## src/rtl/onehot_pkg.sv

```systemverilog
// Shared types and helpers for the one-hot command sequencer slice.
package onehot_pkg;

  localparam int CMD_W = 3;

  typedef enum logic [1:0] {
    IDLE  = 2'd0,
    ISSUE = 2'd1,
    GAP   = 2'd2
  } seq_state_e;

  localparam logic [CMD_W-1:0] CMD_NOP = 3'b000;
  localparam logic [CMD_W-1:0] CMD_ADV = 3'b001;
  localparam logic [CMD_W-1:0] CMD_BR  = 3'b010;
  localparam logic [CMD_W-1:0] CMD_EXT = 3'b100;

  // Vectors narrower than 64 bits are zero-extended by the caller.
  function automatic logic is_onehot(input logic [63:0] v);
    return (v != 64'd0) && ((v & (v - 64'd1)) == 64'd0);
  endfunction

endpackage

```

## src/rtl/onehot_cmd_seq_chk.sv

```systemverilog
// Protocol checker bound into the sequencer; simulation-only properties.
module onehot_cmd_seq_chk
  import onehot_pkg::*;
#(
  parameter int DEPTH = 4,
  parameter int CW    = 3
) (
  input logic             clk,
  input logic             rst_n,
  input logic [1:0]       i_fsm,
  input logic [CMD_W-1:0] i_cmd,
  input logic             i_timeout_err,
  input logic [CW-1:0]    i_count,
  input logic             i_push,
  input logic             i_pop,
  input logic             i_full,
  input logic             i_empty
);

  a_cmd_only_in_issue: assert property (@(posedge clk) disable iff (!rst_n)
    (i_cmd != CMD_NOP) |-> (i_fsm == ISSUE));

  a_cmd_zero_after_issue: assert property (@(posedge clk) disable iff (!rst_n)
    ((i_fsm != ISSUE) && ($past(i_fsm) == ISSUE)) |-> (i_cmd == CMD_NOP));

  a_tmo_from_issue: assert property (@(posedge clk) disable iff (!rst_n)
    i_timeout_err |-> ($past(i_fsm) == ISSUE));

  a_count_bound: assert property (@(posedge clk) disable iff (!rst_n)
    (i_count <= CW'(DEPTH)));

  a_no_push_full: assert property (@(posedge clk) disable iff (!rst_n)
    !(i_push && i_full));

  a_no_pop_empty: assert property (@(posedge clk) disable iff (!rst_n)
    !(i_pop && i_empty));

endmodule

```

## src/rtl/onehot_cmd_seq_fifo.sv

```systemverilog
// Command FIFO: power-of-two depth, registered count, head-of-queue read.
module cmd_fifo
  import onehot_pkg::*;
#(
  parameter int DEPTH = 4,
  parameter int WIDTH = CMD_W
) (
  input  logic                       clk,
  input  logic                       rst_n,
  input  logic                       i_push,
  input  logic [WIDTH-1:0]           i_wdata,
  input  logic                       i_pop,
  output logic                       o_full,
  output logic                       o_empty,
  output logic [$clog2(DEPTH):0]     o_count,
  output logic [WIDTH-1:0]           o_head
);

  localparam int AW = $clog2(DEPTH);

  logic [WIDTH-1:0] r_mem [DEPTH];
  logic [AW-1:0]    r_wr_ptr;
  logic [AW-1:0]    r_rd_ptr;
  logic [AW:0]      r_count;
  logic             w_do_push;
  logic             w_do_pop;

  // Requests are qualified here as a second line of defence against overflow/underflow.
  assign w_do_push = i_push && !o_full;
  assign w_do_pop  = i_pop && !o_empty;

  assign o_full  = (r_count == (AW+1)'(DEPTH));
  assign o_empty = (r_count == '0);
  assign o_count = r_count;
  assign o_head  = r_mem[r_rd_ptr];

  // Pointer and occupancy bookkeeping; pointers wrap naturally at DEPTH.
  always_ff @(posedge clk or negedge rst_n) begin
    if (!rst_n) begin
      r_wr_ptr <= '0;
      r_rd_ptr <= '0;
      r_count  <= '0;
    end else begin
      if (w_do_push) begin
        r_wr_ptr <= r_wr_ptr + AW'(1);
      end
      if (w_do_pop) begin
        r_rd_ptr <= r_rd_ptr + AW'(1);
      end
      case ({w_do_push, w_do_pop})
        2'b10:   r_count <= r_count + (AW+1)'(1);
        2'b01:   r_count <= r_count - (AW+1)'(1);
        default: r_count <= r_count;
      endcase
    end
  end

  // Storage array, cleared on reset so discarded commands cannot resurface.
  always_ff @(posedge clk or negedge rst_n) begin
    if (!rst_n) begin
      for (int i = 0; i < DEPTH; i++) begin
        r_mem[i] <= '0;
      end
    end else if (w_do_push) begin
      r_mem[r_wr_ptr] <= i_wdata;
    end else begin
      r_mem[r_wr_ptr] <= r_mem[r_wr_ptr];
    end
  end

endmodule

```

## src/rtl/onehot_cmd_seq.sv

```systemverilog
// Sequencer feeding the one-hot state register: FIFO-buffered commands held
// until the state moves or a timeout expires, with an illegal-encoding monitor.
module onehot_cmd_seq
  import onehot_pkg::*;
#(
  parameter int N       = 6,
  parameter int DEPTH   = 4,
  parameter int TIMEOUT = 15
) (
  input  logic             clk,
  input  logic             rst_n,
  input  logic             i_req_valid,
  input  logic [CMD_W-1:0] i_req_cmd,
  output logic             o_req_ready,
  input  logic [N-1:0]     i_state,
  output logic [CMD_W-1:0] o_cmd,
  output logic             o_busy,
  output logic             o_timeout_err,
  output logic             o_illegal_state
);

  localparam int TW = $clog2(TIMEOUT + 1);
  localparam int CW = $clog2(DEPTH) + 1;

  seq_state_e       r_fsm;
  logic [CMD_W-1:0] r_cmd;
  logic [N-1:0]     r_snap;
  logic [TW-1:0]    r_timer;
  logic             r_timeout_err;
  logic             r_illegal;

  logic             w_push;
  logic             w_pop;
  logic             w_full;
  logic             w_empty;
  logic [CW-1:0]    w_count;
  logic [CMD_W-1:0] w_head;
  logic             w_changed;
  logic             w_expired;

  // Ready comes only from the registered count, so a same-cycle pop never frees a slot.
  assign o_req_ready = !w_full;
  assign w_push      = i_req_valid && !w_full;
  assign w_changed   = (i_state != r_snap);
  assign w_expired   = (r_timer == TW'(TIMEOUT - 1));
  assign w_pop       = (r_fsm == ISSUE) && (w_changed || w_expired);

  cmd_fifo #(
    .DEPTH (DEPTH),
    .WIDTH (CMD_W)
  ) u_fifo (
    .clk     (clk),
    .rst_n   (rst_n),
    .i_push  (w_push),
    .i_wdata (i_req_cmd),
    .i_pop   (w_pop),
    .o_full  (w_full),
    .o_empty (w_empty),
    .o_count (w_count),
    .o_head  (w_head)
  );

  // Issue FSM: a state change takes priority over timeout when both land together.
  always_ff @(posedge clk or negedge rst_n) begin
    if (!rst_n) begin
      r_fsm         <= IDLE;
      r_cmd         <= CMD_NOP;
      r_snap        <= '0;
      r_timer       <= '0;
      r_timeout_err <= 1'b0;
    end else begin
      r_timeout_err <= 1'b0;
      case (r_fsm)
        IDLE, GAP: begin
          if (!w_empty) begin
            r_fsm   <= ISSUE;
            r_cmd   <= w_head;
            r_snap  <= i_state;
            r_timer <= '0;
          end else begin
            r_fsm <= IDLE;
            r_cmd <= CMD_NOP;
          end
        end
        ISSUE: begin
          if (w_changed) begin
            r_fsm <= GAP;
            r_cmd <= CMD_NOP;
          end else if (w_expired) begin
            r_fsm         <= GAP;
            r_cmd         <= CMD_NOP;
            r_timeout_err <= 1'b1;
          end else begin
            r_timer <= r_timer + TW'(1);
          end
        end
        default: begin
          r_fsm <= IDLE;
          r_cmd <= CMD_NOP;
        end
      endcase
    end
  end

  // Encoding monitor runs every cycle regardless of what the sequencer is doing.
  always_ff @(posedge clk or negedge rst_n) begin
    if (!rst_n) begin
      r_illegal <= 1'b0;
    end else begin
      r_illegal <= !is_onehot(64'(i_state));
    end
  end

  assign o_cmd           = r_cmd;
  assign o_timeout_err   = r_timeout_err;
  assign o_illegal_state = r_illegal;
  assign o_busy          = (w_count != '0) || (r_fsm != IDLE);

  onehot_cmd_seq_chk #(
    .DEPTH (DEPTH),
    .CW    (CW)
  ) u_chk (
    .clk           (clk),
    .rst_n         (rst_n),
    .i_fsm         (r_fsm),
    .i_cmd         (r_cmd),
    .i_timeout_err (r_timeout_err),
    .i_count       (w_count),
    .i_push        (w_push),
    .i_pop         (w_pop),
    .i_full        (w_full),
    .i_empty       (w_empty)
  );

endmodule

```

## config.mk

```make
export PLATFORM = ihp-sg13g2
export DESIGN_NAME = onehot_cmd_seq
export DESIGN_NICKNAME = d
export VERILOG_FILES = /design/src/rtl/onehot_pkg.sv /design/src/rtl/onehot_cmd_seq_chk.sv /design/src/rtl/onehot_cmd_seq_fifo.sv /design/src/rtl/onehot_cmd_seq.sv
export SDC_FILE = /design/constraint.sdc
export NUM_CORES = 1
export LEC_CHECK = 0
export BUFFER_PORTS_ARGS = -buffer_cell sg13g2_buf_2
export CORE_AREA = 18 18 106 109
export DETAILED_ROUTE_END_ITERATION = 10
export DIE_AREA = 0 0 124 127
export PLACE_DENSITY = 0.63
export SYNTH_ARGS = -nofsm -noshare
export SYNTH_HDL_FRONTEND = slang
export SYNTH_HIERARCHICAL = 1
export SYNTH_SLANG_ARGS = --single-unit
export TNS_END_PERCENT = 30
```

## constraint.sdc

```tcl
create_clock -name clk -period 1.36 [get_ports clk]
set_clock_uncertainty 0.15 [all_clocks]
set_input_delay 0.272 -clock clk [delete_from_list [all_inputs] [get_ports clk]]
set_output_delay 0.272 -clock clk [all_outputs]
set_load 0.005 [all_outputs]
```

## ihp-sg13g2_excerpts/config.mk

```make
# Some lines of ihp-sg13g2/config.mk
# The design's config.mk overrides what is set with ?=.
export DONT_USE_CELLS += \
sg13g2_lgcp_1 \
sg13g2_sighold \
sg13g2_slgcp_1 \
sg13g2_dfrbp_2
export CORE_MARGIN ?= 17.5
export PLACE_DENSITY ?= 0.65
export MIN_ROUTING_LAYER    ?= Metal2
export MAX_ROUTING_LAYER    ?= Metal5
```

## ihp-sg13g2_excerpts/tech.lef

```lef
# Some lines of ihp-sg13g2/lef/sg13g2_tech.lef
LAYER Metal2
  TYPE ROUTING ;
  DIRECTION VERTICAL ;
  PITCH 0.48 ;
  WIDTH 0.20 ;
END Metal2
LAYER Metal3
  TYPE ROUTING ;
  DIRECTION HORIZONTAL ;
  PITCH 0.42 ;
  WIDTH 0.20 ;
END Metal3
LAYER Metal4
  TYPE ROUTING ;
  DIRECTION VERTICAL ;
  PITCH 0.48 ;
  WIDTH 0.20 ;
END Metal4
LAYER Metal5
  TYPE ROUTING ;
  DIRECTION HORIZONTAL ;
  PITCH 0.42 ;
  WIDTH 0.20 ;
END Metal5
# Some lines of ihp-sg13g2/lef/sg13g2_stdcell.lef
SITE CoreSite
  CLASS CORE ;
  SIZE 0.48 BY 3.78 ;
END CoreSite
```

## ihp-sg13g2_excerpts/setRC.tcl

```tcl
# Some lines of ihp-sg13g2/setRC.tcl
# Resistance in kohm and capacitance in pF, per um of wire. Final timing uses extracted values instead.
set_layer_rc -layer Metal2 -resistance 2.53519E-03 -capacitance 1.69121E-04
set_layer_rc -layer Metal3 -resistance 1.54329E-03 -capacitance 1.82832E-04
set_layer_rc -layer Metal4 -resistance 6.31424E-04 -capacitance 1.66454E-04
set_layer_rc -layer Metal5 -resistance 6.84051E-04 -capacitance 8.57431E-05
set_wire_rc -signal -resistance 2.07259E-03 -capacitance 1.73072E-04
set_wire_rc -clock -resistance 2.48603E-03 -capacitance 1.44812E-04
```

## ihp-sg13g2_excerpts/cells.lib

```liberty
/* An excerpt, not the whole library; the values are those that the flow read. Cells: for some kinds
   of gate, the type with the most instances after synthesis of run 1. It also covers part of the
   worst setup path after synthesis of run 1. Delay tables are given for some arcs of that path.
   Where several tables fit an arc's edges, the slowest sets its delay; tables that set no delay on
   this path are left out. The other tables are samples, cut to their first index points. Other
   cells, attributes and tables are omitted. */
/* ihp-sg13g2/lib/sg13g2_stdcell_typ_1p20V_25C.lib */
library (sg13g2_stdcell_typ_1p20V_25C) {
  delay_model : table_lookup;
  capacitive_load_unit (1,pf);
  leakage_power_unit : "1pW";
  time_unit : "1ns";
  voltage_unit : "1V";
  nom_temperature : 25;
  nom_voltage : 1.2;
  operating_conditions (sg13g2_stdcell_typ_1p20V_25C) {
    process : 1;
    temperature : 25;
    voltage : 1.2;
  }
  lu_table_template (TIMING_DELAY_7x7ds1) {
    variable_1 : input_net_transition;
    variable_2 : total_output_net_capacitance;
  }
  power_lut_template (passive_POWER_7x1ds1) {
    variable_1 : input_transition_time;
  }
  cell (sg13g2_dfrbpq_1) {
    area : 48.9888;
    cell_leakage_power : 510.516;
    pin (Q) {
      direction : "output";
      function : "IQ";
    }
    pin (CLK) {
      direction : "input";
      capacitance : 0.00276968;
      internal_power () {
        rise_power (passive_POWER_7x1ds1) {
          index_1 ("0.0186, 0.0966");
          values ( \
            "0.0110468, 0.0106605" \
          );
        }
      }
    }
    pin (D) {
      direction : "input";
      capacitance : 0.00141962;
    }
    pin (RESET_B) {
      direction : "input";
      capacitance : 0.00508666;
    }
    ff (IQ,IQN) {
      clear : "RESET_B'";
      clocked_on : "CLK";
      next_state : "D";
    }
  }
  cell (sg13g2_mux2_1) {
    area : 18.144;
    cell_leakage_power : 246.339;
    pin (X) {
      direction : "output";
      function : "(!S*A0)+(S*A1)";
    }
    pin (A0) {
      direction : "input";
      capacitance : 0.00278055;
    }
    pin (A1) {
      direction : "input";
      capacitance : 0.00288461;
    }
    pin (S) {
      direction : "input";
      capacitance : 0.00505031;
    }
  }
  cell (sg13g2_nand2_1) {
    area : 7.2576;
    cell_leakage_power : 81.2456;
    pin (Y) {
      direction : "output";
      function : "!(A*B)";
    }
    pin (A) {
      direction : "input";
      capacitance : 0.00288593;
    }
    pin (B) {
      direction : "input";
      capacitance : 0.00297812;
    }
  }
  cell (sg13g2_nand3_1) {
    area : 9.072;
    pin (Y) {
      direction : "output";
      function : "!(A*B*C)";
      timing () {
        related_pin : "C";
        timing_sense : negative_unate;
        timing_type : combinational;
        cell_fall (TIMING_DELAY_7x7ds1) {
          index_1 ("0.0186, 0.0966, 0.174, 0.3294, 0.6408, 1.263, 2.5074");
          index_2 ("0.001, 0.0234, 0.039, 0.0648, 0.108, 0.18, 0.3");
          values ( \
            "0.0571511, 0.192513, 0.285443, 0.439264, 0.696317, 1.12471, 1.839", \
            "0.0828929, 0.223763, 0.317191, 0.471129, 0.728545, 1.15743, 1.87152", \
            "0.099889, 0.250183, 0.344842, 0.499122, 0.756678, 1.18554, 1.8998", \
            "0.123249, 0.295429, 0.395541, 0.55316, 0.811579, 1.24064, 1.95658", \
            "0.153729, 0.37037, 0.482429, 0.65214, 0.919915, 1.35218, 2.06685", \
            "0.191117, 0.4857, 0.621321, 0.817591, 1.11162, 1.56554, 2.29138", \
            "0.248953, 0.650458, 0.832689, 1.07665, 1.42319, 1.93123, 2.70611" \
          );
        }
      }
    }
    pin (A) {
      direction : "input";
      capacitance : 0.00287977;
    }
    pin (B) {
      direction : "input";
      capacitance : 0.00300949;
    }
    pin (C) {
      direction : "input";
      capacitance : 0.00297917;
    }
  }
  cell (sg13g2_nor2b_1) {
    area : 9.072;
    pin (Y) {
      direction : "output";
      function : "!(A+!B_N)";
      timing () {
        related_pin : "A";
        timing_sense : negative_unate;
        timing_type : combinational;
        cell_rise (TIMING_DELAY_7x7ds1) {
          index_1 ("0.0186, 0.0966, 0.174, 0.3294, 0.6408, 1.263, 2.5074");
          index_2 ("0.001, 0.0234, 0.039, 0.0648, 0.108, 0.18, 0.3");
          values ( \
            "0.035322, 0.168088, 0.258256, 0.406608, 0.655046, 1.06863, 1.75833", \
            "0.0582541, 0.20336, 0.293643, 0.442558, 0.691437, 1.1055, 1.79641", \
            "0.0706163, 0.236802, 0.328509, 0.477004, 0.725775, 1.13966, 1.83025", \
            "0.0874777, 0.29499, 0.396034, 0.549591, 0.798989, 1.21307, 1.90281", \
            "0.110197, 0.382883, 0.507566, 0.682776, 0.945476, 1.363, 2.05223", \
            "0.139934, 0.503086, 0.664438, 0.88547, 1.19399, 1.64713, 2.34657", \
            "0.178388, 0.659803, 0.878622, 1.17002, 1.56731, 2.11396, 2.89765" \
          );
        }
      }
    }
    pin (A) {
      direction : "input";
      capacitance : 0.00292348;
    }
    pin (B_N) {
      direction : "input";
      capacitance : 0.00226593;
    }
  }
  cell (sg13g2_o21ai_1) {
    area : 9.072;
    cell_leakage_power : 126.64;
    pin (Y) {
      direction : "output";
      function : "!((A1+A2)*B1)";
    }
    pin (A1) {
      direction : "input";
      capacitance : 0.00337155;
    }
    pin (A2) {
      direction : "input";
      capacitance : 0.0033406;
    }
    pin (B1) {
      direction : "input";
      capacitance : 0.00320963;
    }
  }
  cell (sg13g2_xor2_1) {
    area : 14.5152;
    pin (X) {
      direction : "output";
      function : "(A^B)";
      timing () {
        related_pin : "A";
        timing_sense : positive_unate;
        timing_type : combinational;
        when : "!B";
        cell_fall (TIMING_DELAY_7x7ds1) {
          index_1 ("0.0186, 0.0966, 0.174, 0.3294, 0.6408, 1.263, 2.5074");
          index_2 ("0.001, 0.0234, 0.039, 0.0648, 0.108, 0.18, 0.3");
          values ( \
            "0.0876569, 0.14919, 0.184604, 0.242274, 0.338195, 0.498148, 0.764441", \
            "0.116582, 0.179129, 0.214719, 0.272396, 0.368409, 0.528318, 0.794548", \
            "0.136023, 0.200303, 0.236138, 0.293985, 0.390034, 0.549977, 0.81617", \
            "0.163493, 0.231387, 0.267732, 0.325972, 0.422253, 0.582286, 0.848592", \
            "0.200369, 0.275194, 0.312101, 0.370525, 0.467085, 0.627113, 0.893646", \
            "0.24492, 0.331652, 0.371307, 0.431074, 0.527331, 0.686868, 0.953072", \
            "0.297372, 0.403567, 0.447461, 0.510673, 0.610219, 0.771022, 1.03849" \
          );
        }
      }
    }
    pin (A) {
      direction : "input";
      capacitance : 0.00574527;
    }
    pin (B) {
      direction : "input";
      capacitance : 0.00513561;
    }
  }
}
```

# The excerpt's cells in the synthesized netlist of run 1
synth_cell_usage:
  columns: ["lib_cell", "n", "area_um2"]
  rows:
  - ["dfrbpq_1", 36, 1763.6]
  - ["mux2_1", 20, 362.9]
  - ["o21ai_1", 13, 117.9]
  - ["nand2_1", 13, 94.3]
  - ["xor2_1", 8, 116.1]
  - ["nand3_1", 7, 63.5]
  - ["nor2b_1", 2, 18.1]
  - ["types not in the excerpt (27)", 66, 803.7]
  - ["total", 165, 3340.3]

# Cell delays on the worst setup path before layout of run 1
# Ideal clock, no wire load.
synth_path_start:
  path_kind: "input to register"
  input_arrival_ns: 0.2720
synth_arcs:
  columns: ["lib_cell", "arc", "edge_in_out", "input_transition_ns", "fanout", "load_pF", "arc_delay_ns"]
  rows:
  - ["xor2_1", "A to X", "fall to fall", 0.0000, 1, 0.0058, 0.0940]
  - ["nor4_2", "A to Y", "fall to rise", 0.0584, 4, 0.0119, 0.1895]
  - ["nand3_1", "C to Y", "rise to fall", 0.1626, 2, 0.0050, 0.1238]
  - ["and2_1", "B to X", "fall to fall", 0.0761, 8, 0.0254, 0.1497]
  - ["nor2b_1", "A to Y", "fall to rise", 0.0865, 4, 0.0118, 0.1247]
  - ["nand2_1", "B to Y", "rise to fall", 0.1232, 1, 0.0031, 0.0751]
  - ["o21ai_1", "B1 to Y", "fall to rise", 0.0424, 1, 0.0028, 0.0403]
  - ["mux2_1", "A0 to X", "rise to rise", 0.0691, 1, 0.0014, 0.1017]
synth_path_end:
  arrival_time_ns: 1.1707
  t_required_ns: 1.0919
  slack_ns: -0.0788

==> results of run 1 <==
metrics by stage:
stage,setup WS [ns],cells,util,total power [mW]
2_1_floorplan,-0.02938,165,-,3.191
3_3_place_gp,-0.1347,202,0.4756,3.400
3_5_place_dp,-0.1421,202,0.4756,3.436
4_1_cts,0.003019,215,0.4957,3.938
5_1_grt,-0.07933,216,0.5000,4.167
6_report,0.01333,216,0.5000,3.953
power by group:
group	switching, mW	total, mW	internal, mW
Sequential	0.208	2.27	2.06
Combinational	0.512	1.19	0.677
Clock	0.244	0.495	0.251
layer usage:
layer	routed length (µm)	vias up
Metal1	-	706
Metal2	2733	605
Metal3	2290	12
Metal4	35	0
Metal5	0	-
worst max-delay path by stage:
stage | endpoint | slack, ns | from
after floorplan | u_fifo/o_count[0] | -0.03 | i_state[3]
after global placement | u_fifo/o_count[0] | -0.13 | i_state[3]
after detailed placement | u_fifo/o_count[0] | -0.14 | i_state[3]
after CTS | u_fifo/o_count[1] | 0.003 | u_fifo/o_count[0]
after global routing | u_fifo/o_count[1] | -0.08 | r_snap[4]
final | u_fifo/o_count[1] | 0.01 | r_snap[4]
layout make-up:
type	instances	area share
sequential	36	0.4654
multi-input combinational	115	0.3798
timing repair buffer	43	0.09986
clock buffer	9	0.03440
inverter	9	0.01481
clock inverter	4	0.005733
what timing repair did:
action / 4_1_cts / 5_1_grt
gates resized for setup: 0 / 9
setup endpoints to repair: 0 / 7
setup buffers: 0 / 1
cell usage in the layout, fill, tap and decap left out, drive strengths merged:
cell	instances
nand2	15
and4	2
mux4	3
and2	2
a22oi	1
a21oi	5
nor2b	4
inv	13
o21ai	13
xor2	8
nor4	2
nand2b	7
nor3	10
nor2	6
mux2	20
or2	1
buf	52
dfrbpq	36
xnor2	3
a21o	2
and3	1
nand3	7
nand4	3
registers in the layout, summed over array words and instances (netlist names):
signal           cells
u_fifo/r_mem        12
r_snap               6
r_timer              4
o_cmd                3
u_fifo/o_count       3
r_fsm                2
u_fifo/r_rd_ptr      2
u_fifo/r_wr_ptr      2
o_illegal_state      1
o_timeout_err        1
worst reg2reg max path, stage delays in order, from the launching register on:
cell,delay [ns]
dfrbpq_2,0.19
xor2_1,0.10
nor4_2,0.18
nand3_1,0.14
and2_2,0.15
nor2b_2,0.09
nand2_1,0.08
o21ai_1,0.05
mux2_1,0.11
cells by family after synthesis:
kind of cell / share of synthesized area
AND/OR/NAND/NOR: 0.1755
flip-flops: 0.5280
multiplexers: 0.1429
AO/OA/AOI/OAI: 0.05974
buffers and inverters: 0.04617
XOR/XNOR: 0.04780
==> impl_metrics.yaml, run 1 <==
critical_path:
  rr_worst_depth: 8
  r2r-start: "r_snap[4]"
  end_kind: "flip-flop"
  cp.required_ns: 1.32
  cp-start-kind: "flip-flop"
  path_cells: "xor2_1 -> nor4_2 -> nand3_1 -> and2_2 -> nor2b_2 -> nand2_1 -> o21ai_1 -> mux2_1"
  max_stage_delay_ns: 0.19
  r2r_setup_slack_ns: 0.01
  crit_path_top_delay_cell: "dfrbpq_2"
  path_depth: 8
  crit_buf_inv: 0
  arrival_ns: 1.31
  cpLargestDelayFamily: "simple AND/OR/NAND/NOR gates"
  setup.worst_path.class: "reg2reg"
  critical_path.max_fanout: 6
  reg2reg_to: "u_fifo/o_count[1]"
placed_design:
  gp_congestion: 0.4683
  port-buffer-count: 18
  dpl.hpwl_um: 3797
  dpl_cell_area_um2: 3612
global_routing:
  metal2_usage: 0.1162
  gr-total-overflow: 0
  grt_max_degree: 9
  antenna_found_initial: 0
  grtUsagemetal4: 0
  grt_usage: 0.04649
  first_global_vias: 1399
  grtUsagemetal3: 0.07538
  grt_busiest_layer: "Metal2"
  grt_first_pass_wirelength_um: 8100
power_and_ir_drop:
  ir_drop_v: 0.003821
  p_leak_nw: 256.5
  power_density_nw_per_um2: 1041
yosys:
  synthTopCellsByArea: "dfrbpq_1 53%, mux2_1 11%, o21ai_1 3.5%"
  syn_avg_cell_area_um2: 20.24
  synth_commonest_cells: "36 x dfrbpq_1, 20 x mux2_1, 13 x nand2_1, 13 x o21ai_1, 8 x xor2_1"
  yosysUniqueCellTypes: 34
  seq_area_frac_synth: 0.5280
  synth_top_area_frac: 0.5280
  yosys_warnings: 4
  syn-cell-area_um2: 3340
  ys_seq_elements: 36
  synthFlopType: "dfrbpq_1"
  synth_area_leader_cell: "dfrbpq_1"
  syn_inst: 165
  synth_nets: 177
  post-synth-top-count-cell: "dfrbpq_1"
cts:
  clkTransAtPathRegs_ns: 0.04
  cts_buffers: 9
  cts_tree: "done"
  ctsHoldBuffers: 0
  h-tree-depth: 3
  cts_sinks: 36
  clkLatencyLatePin_ns: 0.23
  cts_buffer_depth: 2
  cts-root-buf: "buf_4"
cells_and_area:
  synthToLayoutAreaGrowth_pct: 13.69
  final_area_um2: 3798
  multi_input_area_um2: 1442
  seqCellArea_um2: 1767
  nFillCells: 439
  diodes: 0
  drive_gt1_frac: 0.2593
  layout.nets: 226
worst_hold_path:
  hold_depth: 2
  holdPathEnd: "u_fifo/r_mem[3]"
  min_path_type: "in2reg"
  holdCritStartpoint: "i_req_cmd[0]"
timing:
  hold_viol: 0
  slew_violations: 0
  max_slew_margin: 0.9128
  finalCriticalPeriod_ns: 1.347
  fanout_violations: 0
  hold_ws_ns: 0.1076
  grt_setup_unrepaired: "yes"
  max_freq_mhz: 742.6
  setup_viol: 0
  period_share: 0.9902
  tns_ns: 0
  worst_slew_pin_slew_ns: 0.2187
floorplanning:
  die_area_um2: 15750
  die_y_um: 127
  taps: 0
  core.rowCount: 23
  ios: 19
  core_um2: 7595
  die_x_um: 124
  start_util: 0.4398
drt:
  drtIter0Drc: 62
  drt-total-wl_um: 5059
  post_drt_via_cell_ratio: 6.125
  ant_nets: 0
  num_vias: 1323
  post_drt_wl_per_cell_um: 23.42
  drt_pass1_iterations: 4
  drc: 0
status:
  status: "finished, final reports clean"
job:
  max_cap_viol_count: 0
Power figures use the tool's default switching activity.
==> run 2: changes to the inputs <==
- ABC_AREA: default -> 1
- CORE_AREA: 18 18 106 109 -> 18 18 107 110
- DIE_AREA: 0 0 124 127 -> 0 0 125 128
- PLACE_DENSITY: 0.63 -> 0.64
==> run 2 against run 1 <==
Die area increased by 1.6%; synthesized cell count grew 47%; combinational power increased by 13%; critical path type unchanged; critical path depth rose by 2; sequential power hardly changed.
==> impl_metrics.yaml, run 2 <==
timing:
  grt_setup_unrepaired: "yes"
  setup_viol: 0
  tns_ns: 0
  worst_slew_pin_slew_ns: 0.2286
  max_slew_margin: 0.9088
  finalCriticalPeriod_ns: 1.278
  hold_ws_ns: 0.1148
  max_freq_mhz: 782.3
  hold_viol: 0
  fanout_violations: 0
  slew_violations: 0
  period_share: 0.9399
critical_path:
  rr_worst_depth: 10
  crit_buf_inv: 1
  crit_path_top_delay_cell: "dfrbpq_1"
  path_cells: "xnor2_1 -> nand2_1 -> nor2_2 -> nand4_1 -> and2_1 -> inv_1 -> a21oi_2 -> nand2_1 -> nand2_1 -> xor2_1"
  crit_top_cell: "nand2_1"
  cp-start-kind: "flip-flop"
  cp.required_ns: 1.32
  critical_path.max_fanout: 3
  path_depth: 10
  cpLargestDelayFamily: "simple AND/OR/NAND/NOR gates"
  max_stage_delay_ns: 0.20
  r2r_setup_slack_ns: 0.08
  r2r-start: "r_snap[5]"
  reg2reg_to: "u_fifo/o_count[0]"
  setup.worst_path.class: "reg2reg"
  end_kind: "flip-flop"
  arrival_ns: 1.24
cts:
  cts_buffer_depth: 2
  cts-root-buf: "buf_4"
  clkLatencyLatePin_ns: 0.23
  clkTransAtPathRegs_ns: 0.04
  cts_tree: "done"
  h-tree-depth: 3
  cts_sinks: 36
  cts_buffers: 9
yosys:
  ys_seq_elements: 36
  synth_commonest_cells: "64 x nand2_1, 36 x dfrbpq_1, 33 x nor2_1, 28 x inv_1, 17 x a21oi_1"
  synthFlopType: "dfrbpq_1"
  synth_area_leader_cell: "dfrbpq_1"
  syn_inst: 243
  yosysUniqueCellTypes: 21
  post-synth-top-count-cell: "nand2_1"
  syn_avg_cell_area_um2: 14.34
  seq_area_frac_synth: 0.5063
  synth_top_area_frac: 0.5063
  yosys_warnings: 4
  synthTopCellsByArea: "dfrbpq_1 51%, nand2_1 13%, nor2_1 6.9%"
  synth_nets: 255
  syn-cell-area_um2: 3484
power_and_ir_drop:
  ir_drop_v: 0.005882
  power_density_nw_per_um2: 1039
  p_leak_nw: 263.0
cells_and_area:
  reg_top3: "u_fifo/r_mem (12), r_snap (6), r_timer (4)"
  final_area_um2: 4008
  mostFrequentLayoutCells: "63 x nand2_1, 35 x dfrbpq_1, 32 x inv_1, 32 x nor2_1, 22 x buf_2"
  largest_reg_flops: 12
  multi_input_area_um2: 1560
  layout.nets: 305
  diodes: 0
  fin_util: 0.5002
  final_common_cell: "nand2_1"
  seqCellArea_um2: 1765
  largest_register: "u_fifo/r_mem"
  synthToLayoutAreaGrowth_pct: 15.05
  drive_gt1_frac: 0.1627
  layout.cells.non_filler: 295
  nFillCells: 496
worst_hold_path:
  hold_depth: 3
  min_path_type: "in2reg"
  holdPathEnd: "r_snap[2]"
  holdCritStartpoint: "i_state[2]"
floorplanning:
  taps: 0
  core_um2: 8012
  ios: 19
  die_x_um: 125
  die_y_um: 128
  start_util: 0.4348
  die_area_um2: 16000
  core.rowCount: 24
placed_design:
  port-buffer-count: 18
  gp_congestion: 0.4555
  dp_cells: 277
  dpl_cell_area_um2: 3778
  dpl.hpwl_um: 4207
drt:
  num_vias: 1674
  ant_nets: 0
  drt_pass1_iterations: 4
  drc: 0
  post_drt_via_cell_ratio: 5.675
  drt-total-wl_um: 5656
  post_drt_wl_per_cell_um: 19.17
  drtIter0Drc: 91
global_routing:
  grt_usage: 0.05299
  first_global_vias: 1726
  grt_first_pass_wirelength_um: 9410
  antenna_found_initial: 0
  gr-total-overflow: 0
  grt_max_degree: 9
job:
  max_cap_viol_count: 0
status:
  status: "finished, final reports clean"
==> run 2: power breakdown <==
group | internal (mW) | switching (mW)
clock | 0.251 | 0.256
combinational | 0.568 | 0.787
sequential | 2.07 | 0.230
total | 2.89 | 1.27
==> run 2: layout make-up <==
class                      instances  area share
sequential                        36      0.4405
inverter                          28     0.03803
timing repair buffer              42     0.09416
clock buffer                       9     0.03259
multi-input combinational        176      0.3893
clock inverter                     4    0.005432
==> run 2: how the worst max path moves through the flow <==
stage | from | endpoint | slack [ns]
finish | r_snap[5] | u_fifo/o_count[0] | 0.08
floorplan | i_state[3] | u_fifo/o_count[0] | 0.04
detailed placement | i_state[4] | u_fifo/o_count[0] | -0.05
global route | r_timer[2] | u_fifo/o_count[2] | -0.02
CTS | u_fifo/o_count[0] | u_fifo/o_count[0] | 0.06
global placement | i_state[5] | u_fifo/o_count[0] | -0.02
==> run 2: metrics by stage <==
| step | total power, mW | worst slack (ns) |
|---|---|---|
| 6_report | 4.166 | 0.08173 |
| 5_1_grt | 4.464 | -0.02471 |
| 4_1_cts | 4.105 | 0.06219 |
| 3_5_place_dp | 3.591 | -0.05179 |
| 3_3_place_gp | 3.577 | -0.01900 |
| 2_1_floorplan | 3.207 | 0.03906 |
==> run 2: worst register-to-register path, stage by stage, from the launching register on <==
cell and delay, ns:
dfrbpq_1 0.20, xnor2_1 0.10, nand2_1 0.08, nor2_2 0.08, nand4_1 0.13, and2_1 0.12
inv_1 0.05, a21oi_2 0.04, nand2_1 0.06, nand2_1 0.06, xor2_1 0.10
==> run 2: logic make-up after synthesis <==
| family | Yosys count | synth area share |
|---|---|---|
| AOI/OAI and AO/OA | 34 | 0.09418 |
| xor gates and xnor gates | 12 | 0.05000 |
| buffers and inverters | 31 | 0.05209 |
| DFF | 36 | 0.5063 |
| muxes | 1 | 0.005209 |
| and+or+nand+nor | 129 | 0.2922 |
==> run 2: layer usage <==
layer,vias up,wire [µm],track usage
Metal5,-,0,0
Metal4,0,141,0
Metal3,36,2644,0.08509
Metal2,731,2870,0.1336
Metal1,907,-,-
==> run 2: timing repair <==
| item | in CTS | in global routing |
|---|---|---|
| hold buffers | 0 | 0 |
| setup endpoints to repair | 0 | 15 |
| setup buffers | 0 | 5 |
| gates resized for setup | 0 | 7 |
==> run 3: changes to the inputs <==
- CORE_AREA: 18 18 107 110 -> 18 18 106 109
- DIE_AREA: 0 0 125 128 -> 0 0 124 127
- PLACE_DENSITY: 0.64 -> 0.65
==> run 3 against run 2 <==
Register-to-register slack is essentially flat; flip-flop and latch count unchanged; routed wire length increased by 1.7%; largest power group unchanged; global-route usage increased by 0.15 points; via count shrank 0.54%; critical path depth down 1; die area down 1.6%; sequential power barely moved.
==> impl_metrics.yaml, run 3 (synthesized netlist as in run 2, its figures left out) <==
critical_path:
  arrival_ns: 1.24
  critical_path.max_fanout: 8
  worstSetupStartpoint: "u_fifo/o_count[1]"
  endpoint: "u_fifo/o_count[2]"
  r2r-start: "u_fifo/o_count[1]"
  cp-start-kind: "flip-flop"
  rr_worst_depth: 9
  reg2reg_to: "u_fifo/o_count[2]"
  setup.worst_path.class: "reg2reg"
  cp.required_ns: 1.31
  end_kind: "flip-flop"
  r2r_setup_slack_ns: 0.07
cells_and_area:
  reg_top3: "u_fifo/r_mem (12), r_snap (6), r_timer (4)"
  largest_reg_flops: 12
  mostFrequentLayoutCells: "61 x nand2_1, 32 x inv_1, 32 x dfrbpq_1"
  largest_register: "u_fifo/r_mem"
  synthToLayoutAreaGrowth_pct: 14.11
  final_area_um2: 3975
  drive_gt1_frac: 0.1701
  layout.nets: 304
  final_common_cell: "nand2_1"
  diodes: 0
global_routing:
  gr-total-overflow: 0
  grt_usage: 0.05445
  first_global_vias: 1726
  grt_first_pass_wirelength_um: 9568
  grt_max_degree: 9
  antenna_found_initial: 0
floorplanning:
  taps: 0
  core_um2: 7595
  die_x_um: 124
  core.rowCount: 23
  die_area_um2: 15750
  die_y_um: 127
  start_util: 0.4587
  ios: 19
worst_hold_path:
  min_path_type: "in2reg"
timing:
  max_slew_margin: 0.8979
  grt_setup_unrepaired: "yes"
  period_share: 0.9490
  setup_viol: 0
  hold_viol: 0
  worst_slew_pin_slew_ns: 0.2561
  fanout_violations: 0
  max_freq_mhz: 774.8
  finalCriticalPeriod_ns: 1.291
  slew_violations: 0
power_and_ir_drop:
  power_frac_comb: 0.318
  ir_drop_v: 0.008043
  p_switching_mw: 1.259
  p_seq_frac: 0.561
  power.share.clock: 0.121
  internal_power_mw: 2.873
  power_density_nw_per_um2: 1039
  switching_share: 0.3047
  power.total_mw: 4.132
  p_leak_nw: 237.7
placed_design:
  dpl.hpwl_um: 4203
  dpl_cell_area_um2: 3759
  port-buffer-count: 18
  gp_congestion: 0.4537
cts:
  cts_buffer_depth: 2
  clkTransAtPathRegs_ns: 0.04
  cts_tree: "done"
  clkLatencyLatePin_ns: 0.22
  h-tree-depth: 3
  cts_buffers: 9
  cts-root-buf: "buf_4"
  cts_sinks: 36
drt:
  post_drt_wl_per_cell_um: 19.57
  post_drt_via_cell_ratio: 5.663
  drtIter0Drc: 89
  drt_pass1_iterations: 4
  ant_nets: 0
  drt-total-wl_um: 5753
  num_vias: 1665
  drc: 0
job:
  max_cap_viol_count: 0
status:
  status: "finished, final reports clean"
[run 3: worst min path at each step]
stage / startpoint / end / slack [ns] / cells past startpoint
2_1_floorplan: u_fifo/r_mem[3] / u_fifo/r_mem[3] / 0.13 / 2
3_3_place_gp: o_cmd[1] / o_cmd[1] / 0.15 / 2
3_5_place_dp: o_cmd[1] / o_cmd[1] / 0.14 / 2
4_1_cts: i_state[2] / r_snap[2] / 0.10 / 3
5_1_grt: i_state[2] / r_snap[2] / 0.11 / 3
6_report: i_state[2] / r_snap[2] / 0.12 / 3
[run 3: power groups by stage]
stage	logic (mW)	registers [mW]	clock network [mW]
after CTS	1.28	2.30	0.515
final	1.32	2.32	0.499
after global placement	1.25	2.32	0
after global routing	1.50	2.36	0.562
after floorplan	0.962	2.25	0
after detailed placement	1.27	2.32	0
[run 3: cell type report]
class                           instances  area, µm²
Fill cell                             471       3620
Timing Repair Buffer                   41      337.5
Clock inverter                          4      21.77
Clock buffer                            9      130.6
Sequential cell                        36       1771
Multi-Input combinational cell        176       1562
Inverter                               28      152.4
[run 3: routing by layer]
metal / track usage / wire length, µm / up-vias / share of wire
Metal1: - / - / 906 / -
Metal2: 0.1366 / 2936 / 739 / 0.51
Metal3: 0.08787 / 2692 / 20 / 0.47
Metal4: 0 / 124 / 0 / 0.022
Metal5: 0 / 0 / - / 0
[run 3: metrics by stage]
step | std cells | hold slack [ns] | setup TNS [ns] | worst slack [ns] | util
after CTS | 290 | 0.1019 | 0 | 0.05050 | 0.5151
after global routing | 294 | 0.1136 | -0.2364 | -0.03384 | 0.5234
final | 294 | 0.1176 | 0 | 0.06940 | 0.5234
after floorplan | 243 | 0.1322 | 0 | 0.03906 | -
after detailed placement | 277 | 0.1424 | -0.1329 | -0.04037 | 0.4950
after global placement | 277 | 0.1472 | -0.01012 | -0.007980 | 0.4950
[run 3: timing repair]
item	in CTS	in global routing
hold buffers	0	0
setup buffers	0	4
hold endpoints to repair	0	0
endpoints found under the setup margin	0	17
gates resized for setup	0	12
[run 3: critical path, cell delays in order (launching register included)]
cell      delay [ns]
dfrbpq_1        0.22
nor2_2          0.10
nand2_2         0.05
inv_1           0.04
nor2b_1         0.09
nand2_2         0.17
buf_2           0.13
nand3_1         0.05
nand2_1         0.07
xnor2_1         0.10
